==> src/rtl/fpadd_pkg.sv <==
// ----------------------------------------------------------------------------
// fpadd_pkg
// Shared definitions for the floating-point adder datapath stages.
//   align_state_e   : mantissa alignment FSM states (IDLE, SHIFT, DONE)
//   GRS_W           : width of the guard/round/sticky extension
//   sticky_collapse : OR-reduces a mantissa into a single sticky bit
// ----------------------------------------------------------------------------
package fpadd_pkg;

   typedef enum logic [1:0] {
      IDLE,
      SHIFT,
      DONE
   } align_state_e;

   localparam int unsigned GRS_W = 3;

   // Widest mantissa the sticky helper accepts; narrower callers zero-extend.
   localparam int unsigned STICKY_MAX_W = 64;

   function automatic logic sticky_collapse(input logic [STICKY_MAX_W-1:0] mant);
      return |mant;
   endfunction

endpackage

==> src/rtl/align_step.sv <==
// ----------------------------------------------------------------------------
// align_step
// Combinational one-bit right shift of a mantissa carrying guard/round/sticky
// bits. The bit leaving position 1 is ORed into the sticky bit so that no
// shifted-out one is ever lost.
//   din_i  [W-1:0] : vector before the shift
//   dout_o [W-1:0] : vector after the shift
// ----------------------------------------------------------------------------
module align_step #(
   parameter int unsigned W = 27
) (
   input  logic [W-1:0] din_i,
   output logic [W-1:0] dout_o
);

   assign dout_o = {1'b0, din_i[W-1:2], din_i[1] | din_i[0]};

endmodule

==> src/rtl/mant_align.sv <==
// ----------------------------------------------------------------------------
// mant_align
// Mantissa alignment stage of the floating-point adder. Routes the
// larger-exponent mantissa through unchanged and right-shifts the
// smaller-exponent mantissa by ExpDiff, one bit per cycle, keeping
// guard/round/sticky bits. Valid/ready handshake on both sides.
//
// Ports:
//   Clock, Reset        : clock, asynchronous active-high reset
//   InValid / InReady   : upstream handshake (InReady high only in IDLE)
//   ExpSet              : 1 -> A is the big operand, 0 -> B is
//   ExpDiff  [tN-1:0]   : unsigned exponent difference
//   MantA/B  [MW-1:0]   : operand mantissas
//   OutValid / OutReady : downstream handshake
//   BigMant  [MW-1:0]   : larger-exponent mantissa
//   SmallMant[MW+2:0]   : aligned small mantissa, [2:0] = guard/round/sticky
//   Swapped             : registered !ExpSet
//
// Build option: ALIGN_EARLY_OUT_EN -- differences of MW+2 or more collapse
// straight into the sticky bit at accept instead of iterating.
// ----------------------------------------------------------------------------
module mant_align
   import fpadd_pkg::*;
#(
   parameter int unsigned tN = 8,
   parameter int unsigned MW = 24
) (
   input  logic             Clock,
   input  logic             Reset,
   input  logic             InValid,
   output logic             InReady,
   input  logic             ExpSet,
   input  logic [tN-1:0]    ExpDiff,
   input  logic [MW-1:0]    MantA,
   input  logic [MW-1:0]    MantB,
   output logic             OutValid,
   input  logic             OutReady,
   output logic [MW-1:0]    BigMant,
   output logic [MW+2:0]    SmallMant,
   output logic             Swapped
);

   localparam int unsigned SW      = MW + GRS_W;
   localparam int unsigned CNT_MAX = MW + 2;
   localparam int unsigned CW      = $clog2(MW + 3);

   align_state_e  state_q, state_d;
   logic [CW-1:0] count_q, count_d;
   logic [MW-1:0] big_q, big_d;
   logic [SW-1:0] small_q, small_d;
   logic          swapped_q, swapped_d;
   logic          out_valid_q;

   logic [SW-1:0] small_step;
   logic [MW-1:0] small_sel;
   logic          exp_sat;
   logic [CW-1:0] count_load;

   align_step #(.W(SW)) u_step (
      .din_i  (small_q),
      .dout_o (small_step)
   );

   assign small_sel  = ExpSet ? MantB : MantA;
   // Any shift of MW+2 or more leaves only the sticky bit, so saturate there.
   assign exp_sat    = (32'(ExpDiff) >= CNT_MAX);
   assign count_load = exp_sat ? CW'(CNT_MAX) : CW'(ExpDiff);

   always_comb begin
      state_d   = state_q;
      count_d   = count_q;
      big_d     = big_q;
      small_d   = small_q;
      swapped_d = swapped_q;

      case (state_q)
         IDLE: begin
            if (InValid) begin
               big_d     = ExpSet ? MantA : MantB;
               small_d   = {small_sel, {GRS_W{1'b0}}};
               swapped_d = !ExpSet;
               count_d   = count_load;
               state_d   = (count_load != '0) ? SHIFT : DONE;
`ifdef ALIGN_EARLY_OUT_EN
               if (exp_sat) begin
                  small_d = {{(SW-1){1'b0}}, sticky_collapse(STICKY_MAX_W'(small_sel))};
                  count_d = '0;
                  state_d = DONE;
               end
`endif
            end
         end
         SHIFT: begin
            small_d = small_step;
            count_d = count_q - CW'(1);
            if (count_q == CW'(1)) begin
               state_d = DONE;
            end
         end
         DONE: begin
            if (OutReady) begin
               state_d = IDLE;
            end
         end
         default: begin
            state_d = IDLE;
         end
      endcase
   end

   always_ff @(posedge Clock or posedge Reset) begin
      if (Reset) begin
         state_q     <= IDLE;
         count_q     <= '0;
         big_q       <= '0;
         small_q     <= '0;
         swapped_q   <= 1'b0;
         out_valid_q <= 1'b0;
      end else begin
         state_q     <= state_d;
         count_q     <= count_d;
         big_q       <= big_d;
         small_q     <= small_d;
         swapped_q   <= swapped_d;
         out_valid_q <= (state_d == DONE);
      end
   end

   assign InReady   = (state_q == IDLE);
   assign OutValid  = out_valid_q;
   assign BigMant   = big_q;
   assign SmallMant = small_q;
   assign Swapped   = swapped_q;

endmodule

==> config.mk <==
export PLATFORM = asap7
export DESIGN_NAME = mant_align
export DESIGN_NICKNAME = d
export VERILOG_FILES = /design/src/rtl/fpadd_pkg.sv /design/src/rtl/align_step.sv /design/src/rtl/mant_align.sv
export SDC_FILE = /design/constraint.sdc
export NUM_CORES = 1
export LEC_CHECK = 0
export BUFFER_PORTS_ARGS = -buffer_cell BUFx3_ASAP7_75t_R
export CAP_MARGIN = 20
export CELL_PAD_IN_SITES_DETAIL_PLACEMENT = 0
export CELL_PAD_IN_SITES_GLOBAL_PLACEMENT = 1
export CORE_UTILIZATION = 44
export CORNER = TC
export CTS_CLUSTER_SIZE = 10
export DETAILED_ROUTE_END_ITERATION = 8
export GPL_TIMING_DRIVEN = 1
export HOLD_SLACK_MARGIN = 8.0
export PLACE_DENSITY = 0.83
export REMOVE_ABC_BUFFERS = 1
export SLEW_MARGIN = 15
export SYNTH_ARGS = -nofsm -noshare
export SYNTH_HDL_FRONTEND = slang
export SYNTH_SLANG_ARGS = --single-unit
==> constraint.sdc <==
# times in ps, capacitances in fF
create_clock -name Clock -period 460 [get_ports Clock]
set_input_delay 23 -clock Clock [delete_from_list [all_inputs] [get_ports Clock]]
set_output_delay 23 -clock Clock [all_outputs]
set_load 10 [all_outputs]
==> results of run 1 <==
## power breakdown
group          internal, uW  switching (uW)  total, uW  leakage (uW)
clock network          73.4            57.7        131       0.00248
registers               259            51.4        310        0.0106
logic                   241             415        655        0.0406
## flip-flops by register name, indices dropped and copies added (netlist names)
register,cells
OutValid,1
Swapped,1
count_q,5
SmallMant,27
BigMant,24
state_q,1
## final cells by class
type / instances / area share
clock inverter: 2 / 0.00227
multi-input combinational: 212 / 0.323
tap: 78 / 0.0321
timing repair buffer: 175 / 0.210
clock buffer: 14 / 0.0251
inverter: 88 / 0.0550
sequential: 59 / 0.316
tie: 59 / 0.0365
## how the worst max path moves through the flow
stage	slack, ps	end	startpoint	cells past startpoint
5_1_grt	36	SmallMant[26]$_DFFE_PP0P_	state_q[0]$_DFF_PP0_	4
6_report	56	SmallMant[26]$_DFFE_PP0P_	state_q[0]$_DFF_PP0_	4
3_5_place_dp	66	count_q[2]$_DFFE_PP0P_	state_q[0]$_DFF_PP0_	4
3_3_place_gp	73	count_q[2]$_DFFE_PP0P_	state_q[0]$_DFF_PP0_	4
4_1_cts	55	SmallMant[26]$_DFFE_PP0P_	state_q[0]$_DFF_PP0_	4
2_1_floorplan	99	count_q[4]$_DFFE_PP0P_	OutValid$_DFF_PP0_	4
## cell usage after synthesis, drive strengths merged
cell	n	area (um2)
AO21	20	1.75
AND4	3	0.306
AND5	1	0.117
AND2	20	1.75
OAI21	2	0.233
AO22	8	1.05
BUF	29	2.35
OAI22	8	1.17
OR2	2	0.175
AOI21	25	2.92
OR3	4	0.350
AO221	18	2.62
OA211	42	4.90
NOR2	1	0.0875
DFFASRHQN	59	22.4
OR4	1	0.102
OA21	10	1.02
AO32	5	0.583
TIEHI	1	0.0437
NAND2	36	3.21
INV	88	3.88
AND3	6	0.525
## stage by stage
stage / setup WS, ps / instance area (um2) / hold WS [ps]
after floorplan: 99.3 / 51.7 / 33.2
after global placement: 73.0 / 64.2 / 57.5
after detailed placement: 65.6 / 64.2 / 57.8
after CTS: 54.7 / 70.1 / 10.7
after global routing: 35.7 / 70.8 / 9.24
final: 55.8 / 70.8 / 12.1
## per-layer routing
| layer | vias to the layer above | routed length [um] |
|---|---|---|
| M1 | 1686 | - |
| M2 | 2403 | 441 |
| M3 | 314 | 591 |
| M4 | 86 | 129 |
| M5 | 0 | 77 |
| M6 | 0 | 0 |
| M7 | - | 0 |
## cells by family (layout without fill, tap and decap cells)
logic type | Yosys count | in the layout | synth area share
AO/OA/AOI/OAI | 138 | 138 | 0.315
buffers and inverters | 117 | 279 | 0.121
AND/OR/NAND/NOR | 74 | 74 | 0.129
flip-flops | 59 | 59 | 0.434
other | 1 | 59 | 0.000849
## critical path: cells and delay by family, from the launching register on
kind	cells	cell delay, ps
flip-flops	1	123
buffers and inverters	2	92
AO/OA/AOI/OAI	2	169
==> results by group, run 1 <==
Outcome
  – Outcome: finished clean

Cells and area
  – Commonest non-fill, non-tap cell in the layout: BUFx3
  – Finished Layout Cells: 687
  – Multi-input gate area: 22.9 um2
  – Antenna cells: 0
  – Fin nets: 665
  – Area Growth Syn to Fin: 37.4%
  – Reg area: 22.4 um2
  – Share of layout cells above drive strength 1: 0.442
  – Most frequent cells in the layout: BUFx3, INVx1, DFFASRHQNx1, TIEHIx1, BUFx2
  – Post-layout util: 0.625
  – FILL cells: 644

Placed design
  – Input/output buffers: 114
  – Routability cong.: 0.530
  – DP Wirelength: 850 um
  – Dpl cells: 613

Clocking
  – CTS tree: done
  – CTS root buf: BUFx4
  – Post-cts hold buffer count: 54
  – Resized cells post-CTS: 0
  – CTS buffer count: 9
  – Worst-skew pair later-pin latency: 61 ps
  – Max H-tree Level: 3
  – Clock Sinks: 59
  – CTS clk-pin slew, worst paths: 19 ps
  – Clk buf depth: 2
  – Post-CTS Setup Repair Bufs: 0

Timing
  – Tmin final: 404 ps
  – Max Slew Vio Count: 0
  – Final period util: 0.879
  – Slew HR: 0.385
  – Worst-Margin Slew: 197 ps
  – RSZ-0062 raised after global routing: false
  – Timing-limited maximum frequency: 2470 MHz
  – Final clock skew: 3.62 ps
  – Hold Vio Cnt, Final: 0
  – TNS Setup: 0 ps
  – Endpoints failing setup: 0

Setup path
  – Worst setup path class: reg2reg
  – Critical Path AT: 450 ps
  – Worst setup SP type: register
  – CP cell instances: INVx2, OAI21x1, AO32x1, BUFx2
  – FF-to-FF path depth: 4
  – Reg2reg setup slack: 56 ps
  – CP max-delay cell: DFFASRHQNx1
  – Critical Path RT: 505 ps
  – Reg2Reg Launch Point: state_q[0]$_DFF_PP0_
  – R2R Path End: SmallMant[26]$_DFFE_PP0P_
  – CP peak stage delay: 123 ps
  – CP Capture Type: register
  – Crit path max fanout: 29

Pwr
  – Peak supply drop: 8.23 mV
  – Leakage: 0.0537 uW
  – Power Density: 15,500 mW/mm2
  – Final Power: 1100 uW

GRT
  – GR Layer Usage M3: 0.181
  – GRT busiest layer: M2
  – Grt M4 use: 0.0340
  – Largest net degree at the start of global routing: 60
  – GR Overflow Total: 0
  – GRT Overall Usage: 0.0936
  – First-pass GRT wire length: 1.98 mm
  – GR Util M2: 0.201
  – Vias in the first global route: 4,206

Routing
  – Via density per instance: 6.53
  – WL/cell: 1.80 um
  – Drt total wl: 1.24 mm
  – ANT nets after route: 0
  – Vias: 4,489
  – First-pass DRT Iterations: 6
  – Initial DRC Count: 125
  – # DRC: 0

Synthesis
  – Synth warn: 1
  – Cells after Synth: 389
  – Post-Synthesis Mean Instance Area: 0.132 um2
  – Synth Register Bits: 59
  – Synthesized area: 51.5 um2
  – Library cells used by synthesis: 26
  – Sequential cell area fraction in the yosys report: 0.434

Job
  – Max cap viols: 0

Die
  – DIE WIDTH: 12.8 um
  – Die H: 12.8 um
  – IO Count: 115
  – Total core area: 113 um2
  – Site row count: 39
  – Die area: 164 um2
  – Initial core utilization: 0.455

Worst hold path
  – Sink of the worst hold path: OutValid$_DFF_PP0_
  – Type of the worst min-delay path: in2reg
  – Hold path start: ExpDiff[4]
  – Worst Hold Depth: 4
Power figures use the tool's default switching activity.
==> run 2: changes to the inputs <==
- CORE_UTILIZATION: 44 -> 45
- HOLD_SLACK_MARGIN: 8.0 -> default
- PLACE_DENSITY: 0.83 -> 0.85
- SYNTH_HIERARCHICAL: default -> 1
- SYNTH_MINIMUM_KEEP_SIZE: default -> 0
==> run 2 against run 1 <==
Net effect:
- non-clock buffer count is 5 lower
- highest routed layer unchanged
- sequential power increased by 4%
- critical path depth unchanged
- largest power group unchanged
==> results by group, run 2 <==
Outcome
  – Outcome: finished clean

Pwr
  – Peak supply drop: 7.16 mV
  – Pint: 630 uW
  – Psw: 562 uW
  – Gate power share: 0.633
  – Flop pwr share: 0.269
  – Power Density: 16,800 mW/mm2
  – Switching part of the total: 0.471
  – Clock Power Share: 0.098
  – Leakage: 0.0540 uW

Synthesis
  – Post-synth top area cell: DFFASRHQNx1
  – Synth warn: 33
  – Post-synthesis simple-gate area fraction: 0.134
  – Synth top area share: 0.410
  – Post-synthesis adder-cell area fraction: 0
  – Cells after Synth: 424
  – Ys flop type: DFFASRHQNx1
  – Post-synthesis xor/xnor area fraction: 0
  – Synthesized area: 54.6 um2
  – Synth Register Bits: 59
  – Compound-Gate Fraction of Synth Area: 0.298
  – Commonest cells post-synth: INVx1, DFFASRHQNx1, OA211x2
  – Largest family of logic cells by synthesized area: compound AO/OA/AOI/OAI gates
  – Library cells used by synthesis: 30
  – Most frequent cell after synthesis: INVx1
  – Synth area leaders: DFFASRHQNx1, OA211x2, AO221x1, INVx1, BUFx2
  – FFs w/ async S/R, synth: 1.00
  – Sequential cell area fraction in the yosys report: 0.410
  – Post-Synthesis Mean Instance Area: 0.129 um2

Timing
  – Endpoints failing setup: 0
  – Final period util: 0.839
  – Tmin final: 386 ps
  – Timing-limited maximum frequency: 2590 MHz
  – TNS Setup: 0 ps
  – Max Slew Vio Count: 0
  – Final clock skew: 3.89 ps
  – Worst-Margin Slew: 195 ps
  – Slew HR: 0.390
  – RSZ-0062 raised after global routing: false
  – Hold Vio Cnt, Final: 0

Clocking
  – Worst-skew pair later-pin latency: 62 ps
  – CTS buffer count: 9
  – Post-CTS Setup Repair Bufs: 0
  – Resized cells post-CTS: 0
  – Clock Sinks: 59
  – CTS root buf: BUFx4
  – Max H-tree Level: 3
  – Post-cts hold buffer count: 45
  – Clk buf depth: 2
  – CTS tree: done
  – CTS clk-pin slew, worst paths: 20 ps

Placed design
  – Routability cong.: 0.510
  – DP Wirelength: 850 um
  – Input/output buffers: 114
  – Dpl cells: 624

Die
  – Die H: 13.0 um
  – Die area: 169 um2
  – Site row count: 40
  – Initial core utilization: 0.461
  – IO Count: 115
  – Total core area: 118 um2
  – DIE WIDTH: 13.0 um

Routing
  – Drt total wl: 1.24 mm
  – Via density per instance: 6.42
  – # DRC: 0
  – ANT nets after route: 0
  – First-pass DRT Iterations: 4
  – WL/cell: 1.78 um
  – Initial DRC Count: 136
  – Vias: 4,452

Cells and area
  – Max reg flops: 27
  – Finished Layout Cells: 693
  – Fin nets: 669
  – Commonest non-fill, non-tap cell in the layout: BUFx3
  – Most frequent cells in the layout: BUFx3, INVx1, DFFASRHQNx1, TIEHIx1, BUFx2
  – Antenna cells: 0
  – Area Growth Syn to Fin: 30.2%
  – Share of layout cells above drive strength 1: 0.471

Worst hold path
  – Type of the worst min-delay path: in2reg
  – Sink of the worst hold path: BigMant[22]$_DFFE_PP0P_
  – Hold path start: MantA[22]
  – Worst Hold Depth: 4

Setup path
  – CP Capture Type: register
  – Critical Path Source: state_q[0]$_DFF_PP0_
  – Worst setup SP type: register
  – Reg2reg setup slack: 74 ps
  – FF-to-FF path depth: 4
  – Crit path max fanout: 31
  – Critical Path AT: 430 ps
  – R2R Path End: count_q[1]$_DFFE_PP0P_
  – Worst setup path class: reg2reg
  – Reg2Reg Launch Point: state_q[0]$_DFF_PP0_
  – Critical Path RT: 504 ps

GRT
  – First-pass GRT wire length: 1.95 mm
  – Vias in the first global route: 4,168
  – GRT Overall Usage: 0.0905
  – GR Overflow Total: 0
  – Largest net degree at the start of global routing: 60

Job
  – Max cap viols: 0
-- run 2: cell types whose count changed in the layout (fill, tap and decap cells not counted), moves of 5 or more --
cell | previous run | this run
AO221x1 | 18 | 26
BUFx2 | 57 | 52
OR2x2 | 2 | 10
OAI22x1 | 8 | 1
AO22x1 | 8 | 0
NAND2x1 | 35 | 27
AND2x2 | 20 | 26
AO21x2 | 0 | 7
-- run 2: area by class of cell --
cell class,instances,area [um2]
Fill cell,652,47.4
Clock inverter,3,0.248
Clock buffer,13,1.44
Sequential cell,59,22.4
Timing Repair Buffer,170,14.6
Tie cell,60,2.62
Inverter,87,3.85
Tap cell,80,2.33
Multi-Input combinational cell,221,23.6
-- run 2: how the worst max path moves through the flow --
stage / end / slack [ps] / cells past startpoint
detailed placement: count_q[1]$_DFFE_PP0P_ / 76 / 4
global route: count_q[1]$_DFFE_PP0P_ / 56 / 4
CTS: count_q[1]$_DFFE_PP0P_ / 74 / 4
floorplan: count_q[0]$_DFFE_PP0P_ / 76 / 4
finish: count_q[1]$_DFFE_PP0P_ / 74 / 4
global placement: count_q[1]$_DFFE_PP0P_ / 80 / 4
-- run 2: per-stage QoR --
stage	total power (uW)	setup WS (ps)	instance area (um2)	util	hold slack (ps)
global route	1230	55.8	71.0	0.600	0.215
detailed placement	1070	75.6	65.0	0.549	58.1
finish	1190	74.0	71.0	0.600	2.52
global placement	1060	80.0	65.0	0.549	57.7
floorplan	898	76.0	52.4	-	33.3
CTS	1190	74.2	70.0	0.591	0.726
-- run 2: logic make-up (layout without fill, tap and decap cells) --
group | Yosys count | in the layout
flops | 59 | 59
compound gates | 140 | 140
simple gates | 81 | 81
buf+inv | 142 | 273
other cells | 2 | 60
-- run 2: layer usage --
| metal | track usage | share of wire | wire length [um] | up-vias |
|---|---|---|---|---|
| M1 | - | - | - | 1703 |
| M2 | 0.196 | 0.36 | 444 | 2358 |
| M3 | 0.179 | 0.48 | 590 | 320 |
| M4 | 0.0361 | 0.12 | 144 | 71 |
| M5 | 0.0344 | 0.045 | 56 | 0 |
| M6 | 0 | 0 | 0 | 0 |
| M7 | 0 | 0 | 0 | - |
-- run 2: power groups by stage --
stage	registers (uW)	clock network (uW)	logic, uW
floorplan	321	0	577
global placement	325	0	738
detailed placement	325	0	741
CTS	321	118	755
global route	326	123	781
finish	321	117	754
-- run 2: critical path, cell delays in order (launching register included) --
cell and delay [ps]:
DFFASRHQNx1 108, INVx2 69, OAI21x1 116, OR5x1 48, AND3x1 24
==> run 3: changes to the inputs <==
- CORE_UTILIZATION: 45 -> 38
- PLACE_DENSITY: 0.85 -> 0.76
- clock period: 460 -> 347 ps (I/O delays scaled with it)
==> run 3 against run 2 <==
Net effect:
- clock power increased by 49%
- sequential power increased by 30%
- flip-flop and latch count unchanged
- cell area increased by 1.8%
- cell count increased by 2.3%
- non-clock buffer count increased by 9
- worst setup slack got worse by 12 ps
- register-to-register slack got worse by 12 ps
- count of clock-buffer cells in the layout increased by 2
- first-iteration DRC count increased by 11%
- wire length increased by 5.3%
- global-route usage decreased by 0.59 points
==> results by group, run 3 (synthesized netlist as in run 2, its figures left out) <==
Cells and area
  – Commonest non-fill, non-tap cell in the layout: BUFx3
  – Antenna cells: 0
  – Max reg flops: 27
  – Fin nets: 678
  – Multi-input gate area: 23.6 um2
  – Share of layout cells above drive strength 1: 0.478
  – FILL cells: 764
  – Most frequent cells in the layout: BUFx3, INVx1, DFFASRHQNx1, TIEHIx1, BUFx2
  – Reg area: 22.4 um2
  – Post-layout util: 0.510
  – Area Growth Syn to Fin: 32.5%

Outcome
  – Outcome: finished clean

Timing
  – Max Slew Vio Count: 0
  – Final clock skew: 4.18 ps
  – Final period util: 0.822
  – Slew HR: 0.482
  – Hold Vio Cnt, Final: 0
  – RSZ-0062 raised after global routing: false
  – Tmin final: 285 ps
  – Endpoints failing setup: 0
  – TNS Setup: 0 ps
  – Timing-limited maximum frequency: 3510 MHz
  – Worst-Margin Slew: 166 ps
  – Setup ws final: 61.9 ps

Setup path
  – CP cell instances: BUFx3, AND3x1, BUFx6f, OA211x2, BUFx2, AOI21x1
  – Worst setup path class: reg2reg
  – FF-to-FF path depth: 6
  – R2R Path End: BigMant[10]$_DFFE_PP0P_
  – Crit-path leading delay family: buffers and inverters
  – CP bufs+invs: 3
  – CP peak stage delay: 67 ps
  – Crit path max fanout: 16
  – Stages on worst setup path: 6
  – Critical Path RT: 389 ps
  – Critical Path AT: 328 ps
  – Worst setup SP type: register
  – Reg2reg setup slack: 62 ps
  – CP Capture Type: register
  – CP max-delay cell: DFFASRHQNx1
  – Reg2Reg Launch Point: state_q[0]$_DFF_PP0_

Routing
  – Routed wl M3: 604 um
  – ANT nets after route: 0
  – # DRC: 0
  – DRT M2 WL: 490 um
  – Vias: 4,476
  – WL/cell: 1.83 um
  – First-pass DRT Iterations: 5
  – Via density per instance: 6.31
  – M4 routed WL: 140 um
  – Initial DRC Count: 151
  – Drt total wl: 1.30 mm

GRT
  – GR Overflow Total: 0
  – Largest net degree at the start of global routing: 60
  – Vias in the first global route: 4,356
  – First-pass GRT wire length: 2.07 mm
  – GRT Overall Usage: 0.0846

Job
  – Max cap viols: 0

Die
  – Die area: 195 um2
  – Site row count: 44
  – IO Count: 115
  – Die H: 14.0 um
  – DIE WIDTH: 14.0 um
  – Total core area: 142 um2
  – Initial core utilization: 0.385

Clocking
  – Worst-skew pair later-pin latency: 62 ps
  – Clock Sinks: 59
  – CTS clk-pin slew, worst paths: 19 ps
  – CTS root buf: BUFx4
  – CTS buffer count: 9
  – Resized cells post-CTS: 0
  – CTS tree: done
  – Clk buf depth: 2
  – Post-CTS Setup Repair Bufs: 0
  – Max H-tree Level: 3

Placed design
  – Routability cong.: 0.531
  – DP Wirelength: 906 um
  – DP Worst Slack: 77.0 ps
  – Input/output buffers: 114

Pwr
  – Leakage: 0.0556 uW
  – Peak supply drop: 3.47 mV
  – Power Density: 22,300 mW/mm2
  – Final Power: 1610 uW

Worst hold path
  – Sink of the worst hold path: state_q[0]$_DFF_PP0_
  – Hold path start: ExpDiff[3]
  – Type of the worst min-delay path: in2reg
  – Worst Hold Depth: 4
==> run 3: cell types whose count changed in the layout (fill, tap and decap cells not counted), sizes merged <==
cell	before	now
INV	90	87
BUF	183	194
==> run 3: worst reg2reg max path: stages, from the launching register on <==
cell         delay, ps
DFFASRHQNx1         67
BUFx3               37
AND3x1              47
BUFx6f              40
OA211x2             43
BUFx2               21
AOI21x1             11
==> run 3: per-layer routing <==
layer	GRT usage	part of all wire
M6	0	0
M5	0.0354	0.051
M4	0.0317	0.11
M7	0	0
M2	0.186	0.38
M3	0.162	0.46
==> run 3: report_power, final <==
group / switching (uW) / internal (uW) / total, uW
Combinational: 615 / 404 / 1020
Clock: 71.7 / 102 / 174
Sequential: 56.0 / 363 / 418
==> run 3: what timing repair did <==
action	in CTS	in global routing
endpoints found under the hold margin	26	14
hold buffers	50	4
endpoints found under the setup margin	0	0
==> run 3: worst max-delay path by stage <==
stage / from / to / slack, ps
floorplan: OutValid$_DFF_PP0_ / count_q[0]$_DFFE_PP0P_ / -37
global placement: state_q[0]$_DFF_PP0_ / BigMant[15]$_DFFE_PP0P_ / 80
detailed placement: OutValid$_DFF_PP0_ / count_q[2]$_DFFE_PP0P_ / 77
CTS: state_q[0]$_DFF_PP0_ / BigMant[16]$_DFFE_PP0P_ / 64
global route: state_q[0]$_DFF_PP0_ / BigMant[16]$_DFFE_PP0P_ / 52
finish: state_q[0]$_DFF_PP0_ / BigMant[10]$_DFFE_PP0P_ / 62
==> run 3: cell type report <==
class	instances	share of cell area
Clock buffer	15	0.0266
Inverter	87	0.0532
Multi-Input combinational cell	221	0.326
Sequential cell	59	0.309
Tap cell	88	0.0355
Tie cell	60	0.0363
Timing Repair Buffer	179	0.213
==> run 3: per-stage QoR <==
stage	area, um2	hold slack [ps]	std cells
global route	72.3	1.56	709
global placement	65.8	57.8	638
finish	72.3	5.36	709
CTS	71.4	3.28	703
detailed placement	65.8	58.0	638
floorplan	52.4	27.7	427
